$ cat src/rtl/eth_tx_pkg.sv
// Shared types, framing constants and the byte-wide CRC-32 step for the GMII transmit MAC.
package eth_tx_pkg;

    // Each state names the kind of byte currently on gmii_txd.
    typedef enum logic [2:0] {
        ST_IDLE,
        ST_PREAMBLE,
        ST_SFD,
        ST_DATA,
        ST_PAD,
        ST_FCS,
        ST_IFG
    } tx_state_e;

    localparam logic [7:0]  PREAMBLE_BYTE = 8'h55;
    localparam logic [7:0]  SFD_BYTE      = 8'hD5;
    localparam logic [31:0] CRC_POLY_REFL = 32'hEDB88320;
    localparam logic [31:0] CRC_INIT      = 32'hFFFFFFFF;

    function automatic logic [31:0] crc32_next_d8(input logic [31:0] crc, input logic [7:0] data);
        logic [31:0] c;
        c = crc ^ {24'd0, data};
        for (int i = 0; i < 8; i++) begin
            c = c[0] ? ((c >> 1) ^ CRC_POLY_REFL) : (c >> 1);
        end
        return c;
    endfunction

endpackage

$ cat src/rtl/crc32_d8.sv
// Byte-at-a-time CRC-32 (reflected 802.3) accumulator with synchronous re-init and enable.
module crc32_d8
    import eth_tx_pkg::*;
(
    input  logic        clk,
    input  logic        rst_n,
    input  logic        init_i,
    input  logic        en_i,
    input  logic [7:0]  data_i,
    output logic [31:0] crc_o
);

    logic [31:0] crc_q;

    // NOTE: sequential state uses non-blocking (<=) so every register samples pre-edge values.
    always_ff @(posedge clk or negedge rst_n) begin
        if (!rst_n) begin
            crc_q <= CRC_INIT;
        end else if (init_i) begin
            crc_q <= CRC_INIT;
        end else if (en_i) begin
            crc_q <= crc32_next_d8(crc_q, data_i);
        end
    end

    assign crc_o = crc_q;

endmodule

$ cat src/rtl/gmii_tx_mac.sv
// GMII transmit framer: preamble, SFD, payload, zero pad, CRC-32 FCS and inter-frame gap.
module gmii_tx_mac
    import eth_tx_pkg::*;
#(
    parameter int MIN_DATA_LEN = 60,
    parameter int IFG_CYCLES   = 12,
    parameter int PREAMBLE_LEN = 7
) (
    input  logic       gmii_tx_clk,
    input  logic       rst_n,
    input  logic       tx_data_valid,
    input  logic [7:0] tx_data,
    input  logic       tx_data_last,
    output logic       tx_data_ready,
    output logic       gmii_tx_en,
    output logic [7:0] gmii_txd,
    output logic       tx_busy,
    output logic       tx_done,
    output logic       tx_err
);

    localparam logic [11:0] MIN_LEN = 12'(MIN_DATA_LEN);
    localparam logic [7:0]  PRE_LEN = 8'(PREAMBLE_LEN);
    localparam logic [7:0]  IFG_LEN = 8'(IFG_CYCLES);

    tx_state_e   state_q;
    logic [7:0]  cnt_q;
    logic [10:0] byte_cnt_q;
    logic        stomp_q;
    logic        ready_q;
    logic        en_q;
    logic [7:0]  txd_q;
    logic        busy_q;
    logic        done_q;
    logic        err_q;

    logic [31:0] crc;
    logic [31:0] fcs_word;
    logic [10:0] byte_cnt_inc;
    logic [1:0]  fcs_next_idx;
    logic        in_data;
    logic        accept;
    logic        underrun;
    logic        payload_end;
    logic        pad_emit;
    logic        frame_start;
    logic        crc_init;
    logic        crc_en;

    assign in_data      = (state_q == ST_SFD) || (state_q == ST_DATA);
    assign accept       = in_data && ready_q && tx_data_valid;
    assign underrun     = in_data && ready_q && !tx_data_valid;
    // Last payload byte on the wire (ready already dropped) or a pad byte on the wire.
    assign payload_end  = ((state_q == ST_DATA) && !ready_q) || (state_q == ST_PAD);
    assign pad_emit     = payload_end && ({1'b0, byte_cnt_q} < MIN_LEN);
    assign frame_start  = tx_data_valid &&
                          ((state_q == ST_IDLE) || ((state_q == ST_IFG) && (cnt_q >= IFG_LEN)));
    assign crc_init     = (state_q == ST_IDLE) || (state_q == ST_IFG);
    assign crc_en       = accept || pad_emit;
    assign byte_cnt_inc = (byte_cnt_q == 11'h7FF) ? byte_cnt_q : byte_cnt_q + 11'd1;
    assign fcs_word     = stomp_q ? crc : ~crc;
    assign fcs_next_idx = cnt_q[1:0] + 2'd1;

    crc32_d8 u_crc (
        .clk    (gmii_tx_clk),
        .rst_n  (rst_n),
        .init_i (crc_init),
        .en_i   (crc_en),
        .data_i (accept ? tx_data : 8'h00),
        .crc_o  (crc)
    );

    always_ff @(posedge gmii_tx_clk or negedge rst_n) begin
        if (!rst_n) begin
            state_q    <= ST_IDLE;
            cnt_q      <= '0;
            byte_cnt_q <= '0;
            stomp_q    <= 1'b0;
            ready_q    <= 1'b0;
            en_q       <= 1'b0;
            txd_q      <= '0;
            busy_q     <= 1'b0;
            done_q     <= 1'b0;
            err_q      <= 1'b0;
        end else begin
            done_q <= 1'b0;
            err_q  <= 1'b0;
            if (frame_start) begin
                state_q    <= ST_PREAMBLE;
                en_q       <= 1'b1;
                txd_q      <= PREAMBLE_BYTE;
                busy_q     <= 1'b1;
                cnt_q      <= 8'd1;
                byte_cnt_q <= '0;
                stomp_q    <= 1'b0;
            end else begin
                unique case (state_q)
                    ST_IDLE: begin
                        en_q  <= 1'b0;
                        txd_q <= '0;
                    end
                    ST_PREAMBLE: begin
                        if (cnt_q >= PRE_LEN) begin
                            state_q <= ST_SFD;
                            txd_q   <= SFD_BYTE;
                            ready_q <= 1'b1;
                        end else begin
                            txd_q <= PREAMBLE_BYTE;
                            cnt_q <= cnt_q + 8'd1;
                        end
                    end
                    ST_SFD, ST_DATA, ST_PAD: begin
                        if (accept) begin
                            state_q    <= ST_DATA;
                            txd_q      <= tx_data;
                            byte_cnt_q <= byte_cnt_inc;
                            if (tx_data_last) ready_q <= 1'b0;
                        end else if (underrun) begin
                            // Stomped FCS is the raw CRC, i.e. the complement of the good FCS.
                            state_q <= ST_FCS;
                            txd_q   <= crc[7:0];
                            stomp_q <= 1'b1;
                            ready_q <= 1'b0;
                            cnt_q   <= '0;
                        end else if (pad_emit) begin
                            state_q    <= ST_PAD;
                            txd_q      <= 8'h00;
                            byte_cnt_q <= byte_cnt_inc;
                        end else begin
                            state_q <= ST_FCS;
                            txd_q   <= ~crc[7:0];
                            cnt_q   <= '0;
                        end
                    end
                    ST_FCS: begin
                        if (cnt_q[1:0] == 2'd3) begin
                            state_q <= ST_IFG;
                            en_q    <= 1'b0;
                            txd_q   <= 8'h00;
                            done_q  <= !stomp_q;
                            err_q   <= stomp_q;
                            cnt_q   <= 8'd1;
                        end else begin
                            txd_q <= fcs_word[{fcs_next_idx, 3'b000} +: 8];
                            cnt_q <= cnt_q + 8'd1;
                        end
                    end
                    ST_IFG: begin
                        if (cnt_q >= IFG_LEN) begin
                            state_q <= ST_IDLE;
                            busy_q  <= 1'b0;
                        end else begin
                            cnt_q <= cnt_q + 8'd1;
                        end
                    end
                    default: begin
                        state_q <= ST_IDLE;
                        en_q    <= 1'b0;
                        ready_q <= 1'b0;
                        busy_q  <= 1'b0;
                    end
                endcase
            end
        end
    end

    assign tx_data_ready = ready_q;
    assign gmii_tx_en    = en_q;
    assign gmii_txd      = txd_q;
    assign tx_busy       = busy_q;
    assign tx_done       = done_q;
    assign tx_err        = err_q;

endmodule

$ cat config.mk
export PLATFORM = asap7
export DESIGN_NAME = gmii_tx_mac
export DESIGN_NICKNAME = d
export VERILOG_FILES = /design/src/rtl/eth_tx_pkg.sv /design/src/rtl/crc32_d8.sv /design/src/rtl/gmii_tx_mac.sv
export SDC_FILE = /design/constraint.sdc
export NUM_CORES = 1
export LEC_CHECK = 0
export BUFFER_PORTS_ARGS = -buffer_cell BUFx2_ASAP7_75t_R
export CORE_MARGIN = 1.5
export CORE_UTILIZATION = 40
export CORNER = BC
export DETAILED_ROUTE_END_ITERATION = 8
export PLACE_DENSITY = 0.63
export SYNTH_ARGS = -nofsm -noshare
export SYNTH_HDL_FRONTEND = slang
export SYNTH_SLANG_ARGS = --single-unit
$ cat constraint.sdc
# times in ps, capacitances in fF
create_clock -name gmii_tx_clk -period 290 [get_ports gmii_tx_clk]
set_input_delay 58 -clock gmii_tx_clk [delete_from_list [all_inputs] [get_ports gmii_tx_clk]]
set_output_delay 58 -clock gmii_tx_clk [all_outputs]
set_load 2 [all_outputs]
After elaboration in Yosys (flattened, before gate mapping)
Index checks and enable logic that the tools add are counted.

Add/sub/neg operators: 3. Magnitude comparators: 3. Eq/ne operators: 23. Shift-type cells: 1. Mux-type cells: 62. Bitwise gates (word level): 13. Reductions and logical operators: 33.

Operators by type and width (count): $mux W32 (11); $mux W8 (14); $not A13 Y14 (8); $mux W11 (6); $pmux W8 S4 (2); $not A32 Y32 (1); $shiftx A32 B6 Y8 (1); $xor A32 B8 Y32 (1); $ne A3 B3 Y1 const B (7); $mux W1 (20); $mux W3 (5); $pmux W3 S5 (1); $add A11 B1 Y11 const B (1); $eq A11 B11 Y1 const B (1); $lt A11 B6 Y1 const B (1); $reduce_and A5 Y1 (2); $reduce_bool A5 Y1 (2); $eq A3 B3 Y1 const B (3); $add A8 B1 Y8 const B (1); $ge A8 B3 Y1 const B (1); $ge A8 B4 Y1 const B (1); $not A8 Y8 (1); $logic_and A1 B1 Y1 (7); $eq A3 B2 Y1 const B (2); other kinds (21) (38).

Bits in registers: 68. Input port bits: 12. Output and inout port bits: 13. Word-level logic and storage cells: 149.

Depth between registers and ports, before layout
Gate-level depths: netlist (run 1).

Depth after elaboration: 24. Mapped depth: 9. Mapped depth without buffers: 8.

By module
A second synthesis (run 1) with hierarchy kept.

Cell total of the unflattened synthesis: 524. Area, all modules: 72.492 um^2.

By module, submodules not included: gmii_tx_mac (instances 1, cells each 316, area each 39.935 um^2, seq. area each 13.647 um^2); crc32_d8 (instances 1, cells each 208, area each 32.557 um^2, seq. area each 12.131 um^2).

Worst setup path before layout (run 1)
OpenSTA, ideal clock, no wires.

Path type: reg-to-reg. Start point: register ready_q, in the netlist tx_data_ready. End point: register u_crc.crc_q[23], in the netlist u_crc.crc_o[23]. Library setup time: 14.7 ps. Data arrival time: 241.4 ps. Required time: 275.3 ps. Setup slack: 33.9 ps. Stages on the path, launching flop included: 9. Buffers on the path: 0. Clock period less this slack: 256.1 ps. Cell sequence: DFFASRHQNx1 -> NOR2x2 -> AND4x1 -> XNOR2x2 -> XNOR2x2 -> XOR2x1 -> XNOR2x1 -> XNOR2x1 -> AO21x2.

Cells in the longest elaborated chain, start to end: 19. Elaborated cells between the ends (all ways): 26. Classes of those cells: mux: 11; bitwise: 7; reduce/logical: 8.

RTL lines: start, declared (line gmii_tx_mac.sv:30) `logic ready_q;`; start signal, assigned (line gmii_tx_mac.sv:79) `ready_q <= 1'b0;`; start signal, assigned (line gmii_tx_mac.sv:106) `ready_q <= 1'b1;`; start signal, assigned (line gmii_tx_mac.sv:117) `if (tx_data_last) ready_q <= 1'b0;`; $logic_and A1 B1 Y1 (2 in series) (line gmii_tx_mac.sv:51) `assign accept = in_data && ready_q && tx_data_valid;`; $mux W8 (line gmii_tx_mac.sv:69) `.data_i (accept ? tx_data : 8'h00),`; $xor A32 B8 Y32 (line eth_tx_pkg.sv:22) `c = crc ^ {24'd0, data};`; $mux W32 (line eth_tx_pkg.sv:24) `c = c[0] ? ((c >> 1) ^ CRC_POLY_REFL) : (c >> 1);`; $not A13 Y14 (no source line); $mux W32 (2 in series) (line eth_tx_pkg.sv:24); $not A13 Y14 (no source line); $mux W32 (line eth_tx_pkg.sv:24); $not A13 Y14 (no source line); $mux W32 (2 in series) (line eth_tx_pkg.sv:24); $not A13 Y14 (no source line); $mux W32 (line eth_tx_pkg.sv:24); $not A13 Y14 (no source line); $mux W32 (line eth_tx_pkg.sv:24); $mux W32 (line crc32_d8.sv:21) `end else if (en_i) begin`; $mux W32 (line crc32_d8.sv:19) `end else if (init_i) begin`; end signal, assigned (line crc32_d8.sv:22) `crc_q <= crc32_next_d8(crc_q, data_i);`; end, declared (line crc32_d8.sv:13) `logic [31:0] crc_q;`.

Several ways; a longest one is shown, not always the timed one. The select of a mux whose other input is x is not followed. A chain may end at the register's enable or synchronous reset.

Final worst setup path (run 1)
Start point: register state_q[2]. End point: register u_crc.crc_q[8], in the netlist u_crc.crc_o[8].

Cells in the longest elaborated chain, start to end: 18. Elaborated cells between the ends (all ways): 30. Classes of those cells: eq/ne: 4; mux: 11; bitwise: 5; reduce/logical: 10.

RTL lines: start, declared (line gmii_tx_mac.sv:26) `tx_state_e state_q;`; start signal, assigned (line gmii_tx_mac.sv:75) `state_q <= ST_IDLE;`; start signal, assigned (line gmii_tx_mac.sv:89) `state_q <= ST_PREAMBLE;`; start signal, assigned (line gmii_tx_mac.sv:104) `state_q <= ST_SFD;`; $eq A3 B2 Y1, on equally long branches (line gmii_tx_mac.sv:50, gmii_tx_mac.sv:54); $logic_or A1 B1 Y1 (line gmii_tx_mac.sv:50) `assign in_data = (state_q == ST_SFD) || (state_q == ST_DATA);`; $logic_and A1 B1 Y1 (2 in series) (line gmii_tx_mac.sv:51); $mux W8 (line gmii_tx_mac.sv:69); $xor A32 B8 Y32 (line eth_tx_pkg.sv:22); $mux W32 or $not A13 Y14 (tied branches); $mux W32 (5 in series) (line eth_tx_pkg.sv:24); $not A13 Y14 (no source line) or $mux W32 (tied branches); $mux W32 (line eth_tx_pkg.sv:24); $not A13 Y14 (no source line); $mux W32 (line eth_tx_pkg.sv:24); $mux W32 (line crc32_d8.sv:21); $mux W32 (line crc32_d8.sv:19).

Several ways; a longest one is shown, not always the timed one. The select of a mux whose other input is x is not followed.

==> reports/results.txt, run 1 <==
slew at the pin closest to its max-slew limit: 164.2 ps
fin. max-slew vios: 0
Antenna Diode Count: 0
Worst EP required: 324 ps
number of buffers created by CTS: 9
TritonCTS clock tree: done
Post-Syn Area per Cell: 0.1475 sq um
worst-path fanout max: 36
1st-pass router iterations: 4
start-to-end type of the worst setup path: reg2reg
core area: 170.8 sq um
Core Rows: 48
routed length on M2: 559 um
Worst-path clk slew: 17 ps
clock root buffer master: BUFx4_ASAP7_75t_R
total power of the final layout: 3.145 mW
post-CTS setup repair buffer count: 0
unrepaired setup endpoints after global routing: no
final weighted congestion of routability-driven global placement: 0.5890
area growth from synthesis to layout: 12.96%
Max IR drop VDD: 0.009817 V
combined area of all synthesized cells: 69.77 sq um
Die Span X: 16.21 um
CTS Sinks: 68
Vert. Die Dim: 16.21 um
most common flop cell mapped by yosys: DFFASRHQNx1_ASAP7_75t_R
CP Launch Type: flip-flop
sum of negative setup slack: 0 ps
wire length after detailed routing: 1.458 mm
maximum number of pins on one net before global-route repair: 52
ordered cell list for the critical path: INVx1, AND3x1, OA211x2, OR2x2, BUFx6f, OA211x2, INVx1
Avg WL per Cell: 2.179 um
first-pass GRT wire length: 2.339 mm
number of inserted filler cells in the final layout: 834
share of flip-flops with an asynchronous set or reset after synthesis: 100.0%
Netlist cell types: 38
HPWL after DPL: 1.099 mm
number of global-route vias before repair: 4315
number of buffers on the longest clock path: 2
H-tree levels: 3
class of the worst hold path: in2async
Routed M3 length: 720 um
die area: 262.6 sq um
Total Routing Usage GR: 6.864%
Yosys Warn Count: 1
M4 wire length: 138 um
MaxCap Viol Count: 0
status: finished, final reports clean
upper clock frequency limit: 3578 MHz
number of buffers inserted by port buffering: 24
number of flip-flops and latches in the synthesized netlist: 68
clock skew after layout: 3.701 ps
Pleak: 44.38 nW
Crit path arrival time: 314 ps
number of nets still failing antenna checks after routing: 0
cells after synthesis: 473
fraction of final layout cells with drive strength greater than 1: 33.51%
CP max stage delay: 65 ps
Final Hold Fails: 0
violation count after the first detailed-routing iteration: 143
Setup-failing EPs final: 0
post_cts resized: 0
WHS: 16.10 ps
fraction of the core area covered by cells at the end of the flow: 46.15%
via total after detailed routing: 4866
Setup crit end kind: flip-flop
DRC: 0
power density over cell area: 39910 nW/um^2
starting utilization of the core area: 40.86%
number of buffers inserted by hold repair at cts: 0
worst slew margin relative to its limit: 48.68%
routed vias/inst: 7.274
critical-path cell with the highest stage delay: DFFASRHQNx1_ASAP7_75t_R
# IOs: 25
clock latency at the later pin of the worst-skew pair: 48 ps
final clock period utilization by the worst path: 96.37%
min cycle time layout: 279.5 ps
register area share after synthesis: 36.95%
nets@finish: 581
total congestion overflow: 0
==> cell type report <==
class / count / area (sq um) / area share, %
Clock buffer: 14 / 1.589 / 2.017
Multi-Input combinational cell: 343 / 40.46 / 51.34
Inverter: 37 / 1.633 / 2.072
Timing Repair Buffer: 42 / 3.499 / 4.440
Sequential cell: 68 / 25.78 / 32.71
Tap cell: 96 / 2.799 / 3.552
Tie cell: 68 / 2.974 / 3.774
Clock inverter: 1 / 0.07290 / 0.09251
==> sequential cells by signal (all words and copies together), names as in the netlist <==
register,count
u_crc.crc_o,32
byte_cnt_q,11
cnt_q,8
gmii_txd,8
state_q,3
gmii_tx_en,1
stomp_q,1
tx_busy,1
tx_data_ready,1
tx_done,1
tx_err,1
==> cell usage after synthesis (13+ instances only) <==
| library cell | instances | share of area (%) |
|---|---|---|
| AOI21x1_ASAP7_75t_R | 27 | 4.5 |
| DFFASRHQNx1_ASAP7_75t_R | 68 | 37 |
| XNOR2x2_ASAP7_75t_R | 55 | 13 |
| INVx1_ASAP7_75t_R | 36 | 2.3 |
| OA211x2_ASAP7_75t_R | 13 | 2.2 |
| OAI21x1_ASAP7_75t_R | 16 | 2.7 |
| BUFx2_ASAP7_75t_R | 21 | 2.2 |
| OA21x2_ASAP7_75t_R | 13 | 1.9 |
| XOR2x2_ASAP7_75t_R | 17 | 3.9 |
| AND3x1_ASAP7_75t_R | 33 | 4.1 |
| OR3x1_ASAP7_75t_R | 15 | 1.9 |
| NAND2x1_ASAP7_75t_R | 19 | 2.4 |
| AO21x1_ASAP7_75t_R | 25 | 3.1 |
| AND2x2_ASAP7_75t_R | 16 | 2.0 |
==> where the power goes <==
part,internal (mW),switching [mW]
Clock,0.131,0.124
Sequential,0.499,0.130
Combinational,1.19,1.07
==> routing by layer <==
metal	vias to the layer above	share of wire, %	GRT usage (%)
M1	1749	-	-
M2	2741	38	16.73
M3	342	49	13.39
M4	34	9.5	1.220
M5	0	2.7	2.078
M6	0	0	0
M7	-	0	0
==> path summary, 6_finish.rpt <==
kind	startpoint	cells past startpoint	slack, ps	end
worst max-delay path	state_q[2]$_DFFE_PN0P_	7	11	u_crc.crc_o[8]$_DFFE_PN1P_
worst min-delay path	rst_n	1	16	cnt_q[7]$_DFFE_PN0P_
worst max register to register	state_q[2]$_DFFE_PN0P_	7	11	u_crc.crc_o[8]$_DFFE_PN1P_
worst min register to register	gmii_tx_en$_DFFE_PN0P_	1	38	gmii_tx_en$_DFFE_PN0P_
max in group asynchronous	rst_n	2	150	u_crc.crc_o[15]$_DFFE_PN1P_
min in group gmii_tx_clk	gmii_tx_en$_DFFE_PN0P_	1	38	gmii_tx_en$_DFFE_PN0P_
==> critical path, delay by kind of cell (launching register included) <==
family / cells / cell delay [ps]
AND/OR/NAND/NOR: 2 / 46
buffers and inverters: 3 / 58
AO/OA/AOI/OAI: 2 / 70
flip-flops: 1 / 65
==> placed cells by master (no fill, tap or decap), types with 9 or more instances in the layout <==
master                   Yosys  routed
AOI21x1_ASAP7_75t_R         27      27
INVx1_ASAP7_75t_R           36      36
AND4x1_ASAP7_75t_R           9       9
BUFx3_ASAP7_75t_R            2      15
OAI21x1_ASAP7_75t_R         16      16
TIEHIx1_ASAP7_75t_R          1      68
BUFx2_ASAP7_75t_R           21      26
DFFASRHQNx1_ASAP7_75t_R     68      68
BUFx4_ASAP7_75t_R            0       9
OR2x2_ASAP7_75t_R           12      12
OA21x2_ASAP7_75t_R          13      13
XNOR2x2_ASAP7_75t_R         55      55
AO221x1_ASAP7_75t_R         10      10
NAND2x1_ASAP7_75t_R         19      19
AO21x1_ASAP7_75t_R          25      25
AND3x1_ASAP7_75t_R          33      33
OR3x1_ASAP7_75t_R           15      15
OR4x1_ASAP7_75t_R            9       9
AOI22x1_ASAP7_75t_R         11      11
OA211x2_ASAP7_75t_R         13      13
XOR2x2_ASAP7_75t_R          17      17
AND2x2_ASAP7_75t_R          16      16
==> per-stage QoR <==
stage / std cells / cell area [sq um] / setup slack, ps
2_1_floorplan: 540 / 72.70 / 33.94
3_3_place_gp: 654 / 77.14 / 15.03
3_5_place_dp: 654 / 77.14 / 13.52
4_1_cts: 669 / 78.80 / 25.06
5_1_grt: 669 / 78.80 / 4.770
6_report: 669 / 78.80 / 10.51
==> kinds of logic (layout without fill, tap and decap cells) <==
| family | Yosys count | after routing | share of synthesized area (%) |
|---|---|---|---|
| AND/OR/NAND/NOR | 130 | 130 | 17.24 |
| other | 1 | 68 | 0.06270 |
| buffers and inverters | 61 | 94 | 4.995 |
| AO/OA/AOI/OAI | 129 | 129 | 21.19 |
| XOR/XNOR | 84 | 84 | 19.56 |
| flip-flops | 68 | 68 | 36.95 |
No activity file was read; power rests on OpenSTA's default activity.
==> run 2: changes to the inputs <==
Settings changed: PLACE_DENSITY 0.63 to 0.66.
==> reports/results.txt, run 2 (synthesized netlist as in run 1, its figures left out) <==
sequential fraction of design power: 19.9%
portion of total power attributed to the clock network: 9.4%
final standard cell area without fillers: 78.88 sq um
switching fraction of total power: 41.91%
worst slew margin relative to its limit: 67.91%
Final Hold Fails: 0
die area: 262.6 sq um
Avg WL per Cell: 2.195 um
Core Rows: 48
wire length after detailed routing: 1.464 mm
clock latency at the later pin of the worst-skew pair: 47 ps
starting utilization of the core area: 40.86%
max FFs per register: 32
CP Launch Type: flip-flop
maximum number of pins on one net before global-route repair: 55
Die Span X: 16.21 um
post_cts resized: 0
clock root buffer master: BUFx4_ASAP7_75t_R
internal portion of total power: 1.843 mW
via total after detailed routing: 4820
number of nets still failing antenna checks after routing: 0
class of the worst hold path: in2async
min cycle time layout: 286.7 ps
number of global-route vias before repair: 4274
power density over cell area: 40220 nW/um^2
status: finished, final reports clean
Antenna Diode Count: 0
fin. max-slew vios: 0
clock skew after layout: 2.983 ps
final weighted congestion of routability-driven global placement: 0.5870
placed cell area: 76.82 sq um
unrepaired setup endpoints after global routing: no
Pleak: 44.46 nW
Total Routing Usage GR: 6.771%
most frequent cells in the layout: 68 x DFFASRHQNx1_ASAP7_75t_R, 68 x TIEHIx1_ASAP7_75t_R, 55 x XNOR2x2_ASAP7_75t_R, 36 x INVx1_ASAP7_75t_R, 33 x AND3x1_ASAP7_75t_R
final clock period utilization by the worst path: 98.86%
worst reg2reg setup slack: 3 ps
worst-path fanout max: 36
Combinational Power Share: 70.8%
CTS Sinks: 68
routed length on M2: 568 um
area growth from synthesis to layout: 13.06%
Setup crit end kind: flip-flop
slew at the pin closest to its max-slew limit: 102.7 ps
violation count after the first detailed-routing iteration: 170
Crit path arrival time: 321 ps
start-to-end type of the worst setup path: reg2reg
# IOs: 25
TritonCTS clock tree: done
DRC: 0
number of buffers on the longest clock path: 2
Worst EP required: 324 ps
Setup-failing EPs final: 0
H-tree levels: 3
number of buffers created by CTS: 9
nets@finish: 578
R2R cell count: 7
post-CTS setup repair buffer count: 0
Routed M3 length: 741 um
total net switching power: 1.330 mW
Worst-path clk slew: 17 ps
total congestion overflow: 0
number of buffers inserted by port buffering: 24
first-pass GRT wire length: 2.289 mm
core area: 170.8 sq um
Max IR drop VDD: 0.009056 V
MaxCap Viol Count: 0
upper clock frequency limit: 3488 MHz
fraction of final layout cells with drive strength greater than 1: 33.27%
Vert. Die Dim: 16.21 um
1st-pass router iterations: 4
sum of negative setup slack: 0 ps
HPWL after DPL: 1.090 mm
number of buffers inserted by hold repair at cts: 0
routed vias/inst: 7.226
M4 wire length: 125 um
[run 2: layout make-up]
type,count,area [sq um]
repair buffers,39,3.178
flip-flops and latches,68,25.78
multi-input cells,343,40.46
well taps,96,2.799
clock inverters,2,0.1458
fillers,827,91.88
inverters,37,1.633
tie cells,68,2.974
clock buffers,14,1.910
[run 2: worst paths after layout]
check                                            start                           to
worst max-delay path            state_q[2]$_DFFE_PN0P_   u_crc.crc_o[8]$_DFFE_PN1P_
worst min-delay path                             rst_n         cnt_q[7]$_DFFE_PN0P_
worst max register to register  state_q[2]$_DFFE_PN0P_   u_crc.crc_o[8]$_DFFE_PN1P_
worst min register to register  gmii_tx_en$_DFFE_PN0P_       gmii_tx_en$_DFFE_PN0P_
max in group asynchronous                        rst_n  u_crc.crc_o[14]$_DFFE_PN1P_
min in group gmii_tx_clk        gmii_tx_en$_DFFE_PN0P_       gmii_tx_en$_DFFE_PN0P_
[run 2: metal layers]
layer  share of wire [%]  up-vias  global-route usage (%)
M1                     -     1743                       -
M2                    39     2755                   16.12
M3                    51      297                   13.93
M4                   8.5       25                   1.101
M5                   1.9        0                   1.616
M6                     0        0                       0
M7                     0        -                       0
[run 2: critical path, cell delays in order, from the launching register on]
cell and delay [ps]:
DFFASRHQNx1_ASAP7_75t_R 69, INVx1_ASAP7_75t_R 31, AND3x1_ASAP7_75t_R 23, OA211x2_ASAP7_75t_R 29
OR2x2_ASAP7_75t_R 24, BUFx6f_ASAP7_75t_R 23, OA211x2_ASAP7_75t_R 41, INVx1_ASAP7_75t_R 7
[run 2: through the flow]
stage	cells	power, mW	hold slack, ps	setup slack (ps)	utilization, %
final	667	3.172	13.94	3.307	46.19
after global routing	667	3.274	11.56	2.734	46.19
after CTS	667	3.171	14.08	16.06	46.19
after detailed placement	651	2.871	38.52	11.92	44.99
after global placement	651	2.858	38.13	13.54	44.99
after floorplan	540	2.638	32.21	33.94	-
[run 2: power groups by stage]
stage / Clock (mW) / Combinational [mW] / Sequential (mW)
after floorplan: 0 / 2.03 / 0.613
after global placement: 0 / 2.22 / 0.638
after detailed placement: 0 / 2.23 / 0.639
after CTS: 0.302 / 2.24 / 0.630
after global routing: 0.312 / 2.32 / 0.638
final: 0.297 / 2.24 / 0.630
==> run 3: changes to the inputs <==
Settings changed: CORE_UTILIZATION 40 to 62, PLACE_DENSITY 0.66 to 0.9.
==> reports/results.txt, run 3 (synthesized netlist as in run 1, its figures left out) <==
H-tree levels: 3
core area: 108.6 sq um
number of buffers on the longest clock path: 2
wire length after detailed routing: 1.444 mm
MaxCap Viol Count: 0
status: finished, final reports clean
routed vias/inst: 7.652
Core Rows: 38
min cycle time layout: 285.2 ps
number of global-route vias before repair: 4393
nets@finish: 580
Worst-path clk slew: 25 ps
power density over cell area: 40270 nW/um^2
number of buffers created by CTS: 9
fraction of final layout cells with drive strength greater than 1: 33.51%
slew at the pin closest to its max-slew limit: 95.19 ps
Pleak: 44.14 nW
class of the worst hold path: in2async
final weighted congestion of routability-driven global placement: 0.5718
max FFs per register: 32
CTS Sinks: 68
first-pass GRT wire length: 2.307 mm
final worst setup slack: 4.827 ps
upper clock frequency limit: 3507 MHz
Total Routing Usage GR: 9.891%
Final Hold Fails: 0
total power of the final layout: 3.144 mW
starting utilization of the core area: 64.25%
number of buffers inserted by port buffering: 24
Antenna Diode Count: 0
start-to-end type of the worst setup path: reg2reg
violation count after the first detailed-routing iteration: 204
# IOs: 25
Crit path arrival time: 320 ps
clock root buffer master: BUFx2_ASAP7_75t_R
via total after detailed routing: 4966
total congestion overflow: 0
post_cts resized: 0
most frequent cells in the layout: 68 x DFFASRHQNx1_ASAP7_75t_R, 68 x TIEHIx1_ASAP7_75t_R, 55 x XNOR2x2_ASAP7_75t_R, 36 x INVx1_ASAP7_75t_R, 34 x BUFx2_ASAP7_75t_R
WHS: 16.25 ps
Worst EP required: 325 ps
Avg WL per Cell: 2.225 um
final clock period utilization by the worst path: 98.34%
1st-pass router iterations: 4
clock latency at the later pin of the worst-skew pair: 48 ps
TritonCTS clock tree: done
die area: 185.2 sq um
clock skew after layout: 4.172 ps
Vert. Die Dim: 13.61 um
worst-path fanout max: 36
unrepaired setup endpoints after global routing: no
HPWL after DPL: 1.066 mm
worst slew margin relative to its limit: 70.25%
number of nets still failing antenna checks after routing: 0
maximum number of pins on one net before global-route repair: 37
sum of negative setup slack: 0 ps
Die Span X: 13.61 um
CP Launch Type: flip-flop
fin. max-slew vios: 0
area growth from synthesis to layout: 11.91%
Setup-failing EPs final: 0
worst slack, placed: 10.79 ps
DRC: 0
Max IR drop VDD: 0.01623 V
Setup crit end kind: flip-flop
-- run 3: area by class of cell --
class                   count  area, sq um
tie cells                  68        2.974
well taps                  76        2.216
multi-input cells         343        40.46
repair buffers             41        3.353
fillers                   499        30.52
clock buffers              14        1.487
inverters                  37        1.633
clock inverters             2       0.1750
flip-flops and latches     68        25.78
-- run 3: where the power goes --
group          internal (mW)  switching (mW)
sequential             0.497           0.129
combinational           1.18            1.09
clock                  0.120           0.132
-- run 3: worst paths after layout --
path | startpoint | depth (start not counted) | end | slack [ps]
min in group gmii_tx_clk | gmii_txd[7]$_DFFE_PN0P_ | 1 | gmii_txd[7]$_DFFE_PN0P_ | 39
worst min register to register | gmii_txd[7]$_DFFE_PN0P_ | 1 | gmii_txd[7]$_DFFE_PN0P_ | 39
max in group asynchronous | rst_n | 2 | u_crc.crc_o[5]$_DFFE_PN1P_ | 187
worst min-delay path | rst_n | 1 | gmii_txd[4]$_DFFE_PN0P_ | 16
worst max-delay path | state_q[2]$_DFFE_PN0P_ | 7 | u_crc.crc_o[8]$_DFFE_PN1P_ | 5
worst max register to register | state_q[2]$_DFFE_PN0P_ | 7 | u_crc.crc_o[8]$_DFFE_PN1P_ | 5
-- run 3: through the flow --
step,instances,instance area (sq um),utilization [%]
3_3_place_gp,632,76.33,70.29
2_1_floorplan,540,72.70,-
4_1_cts,648,77.99,71.82
6_report,649,78.08,71.90
5_1_grt,649,78.08,71.90
3_5_place_dp,632,76.33,70.29
-- run 3: what timing repair did --
item | CTS | global route
setup endpoints to repair | 0 | 2
hold buffers | 0 | 0
setup buffers | 0 | 1
hold endpoints to repair | 0 | 0
-- run 3: layer usage --
| layer | track usage, % | routed length (um) | vias to the layer above |
|---|---|---|---|
| M1 | - | - | 1750 |
| M2 | 23.14 | 454 | 2735 |
| M3 | 19.68 | 740 | 453 |
| M4 | 2.698 | 213 | 28 |
| M5 | 2.883 | 36 | 0 |
| M6 | 0 | 0 | 0 |
| M7 | 0 | 0 | - |
-- run 3: worst max-delay path, cell delays in order (launching register included) --
cell and delay, ps:
DFFASRHQNx1_ASAP7_75t_R 68, INVx1_ASAP7_75t_R 33, AND3x1_ASAP7_75t_R 23, OA211x2_ASAP7_75t_R 30
OR2x2_ASAP7_75t_R 25, BUFx6f_ASAP7_75t_R 23, OA211x2_ASAP7_75t_R 40, INVx1_ASAP7_75t_R 7
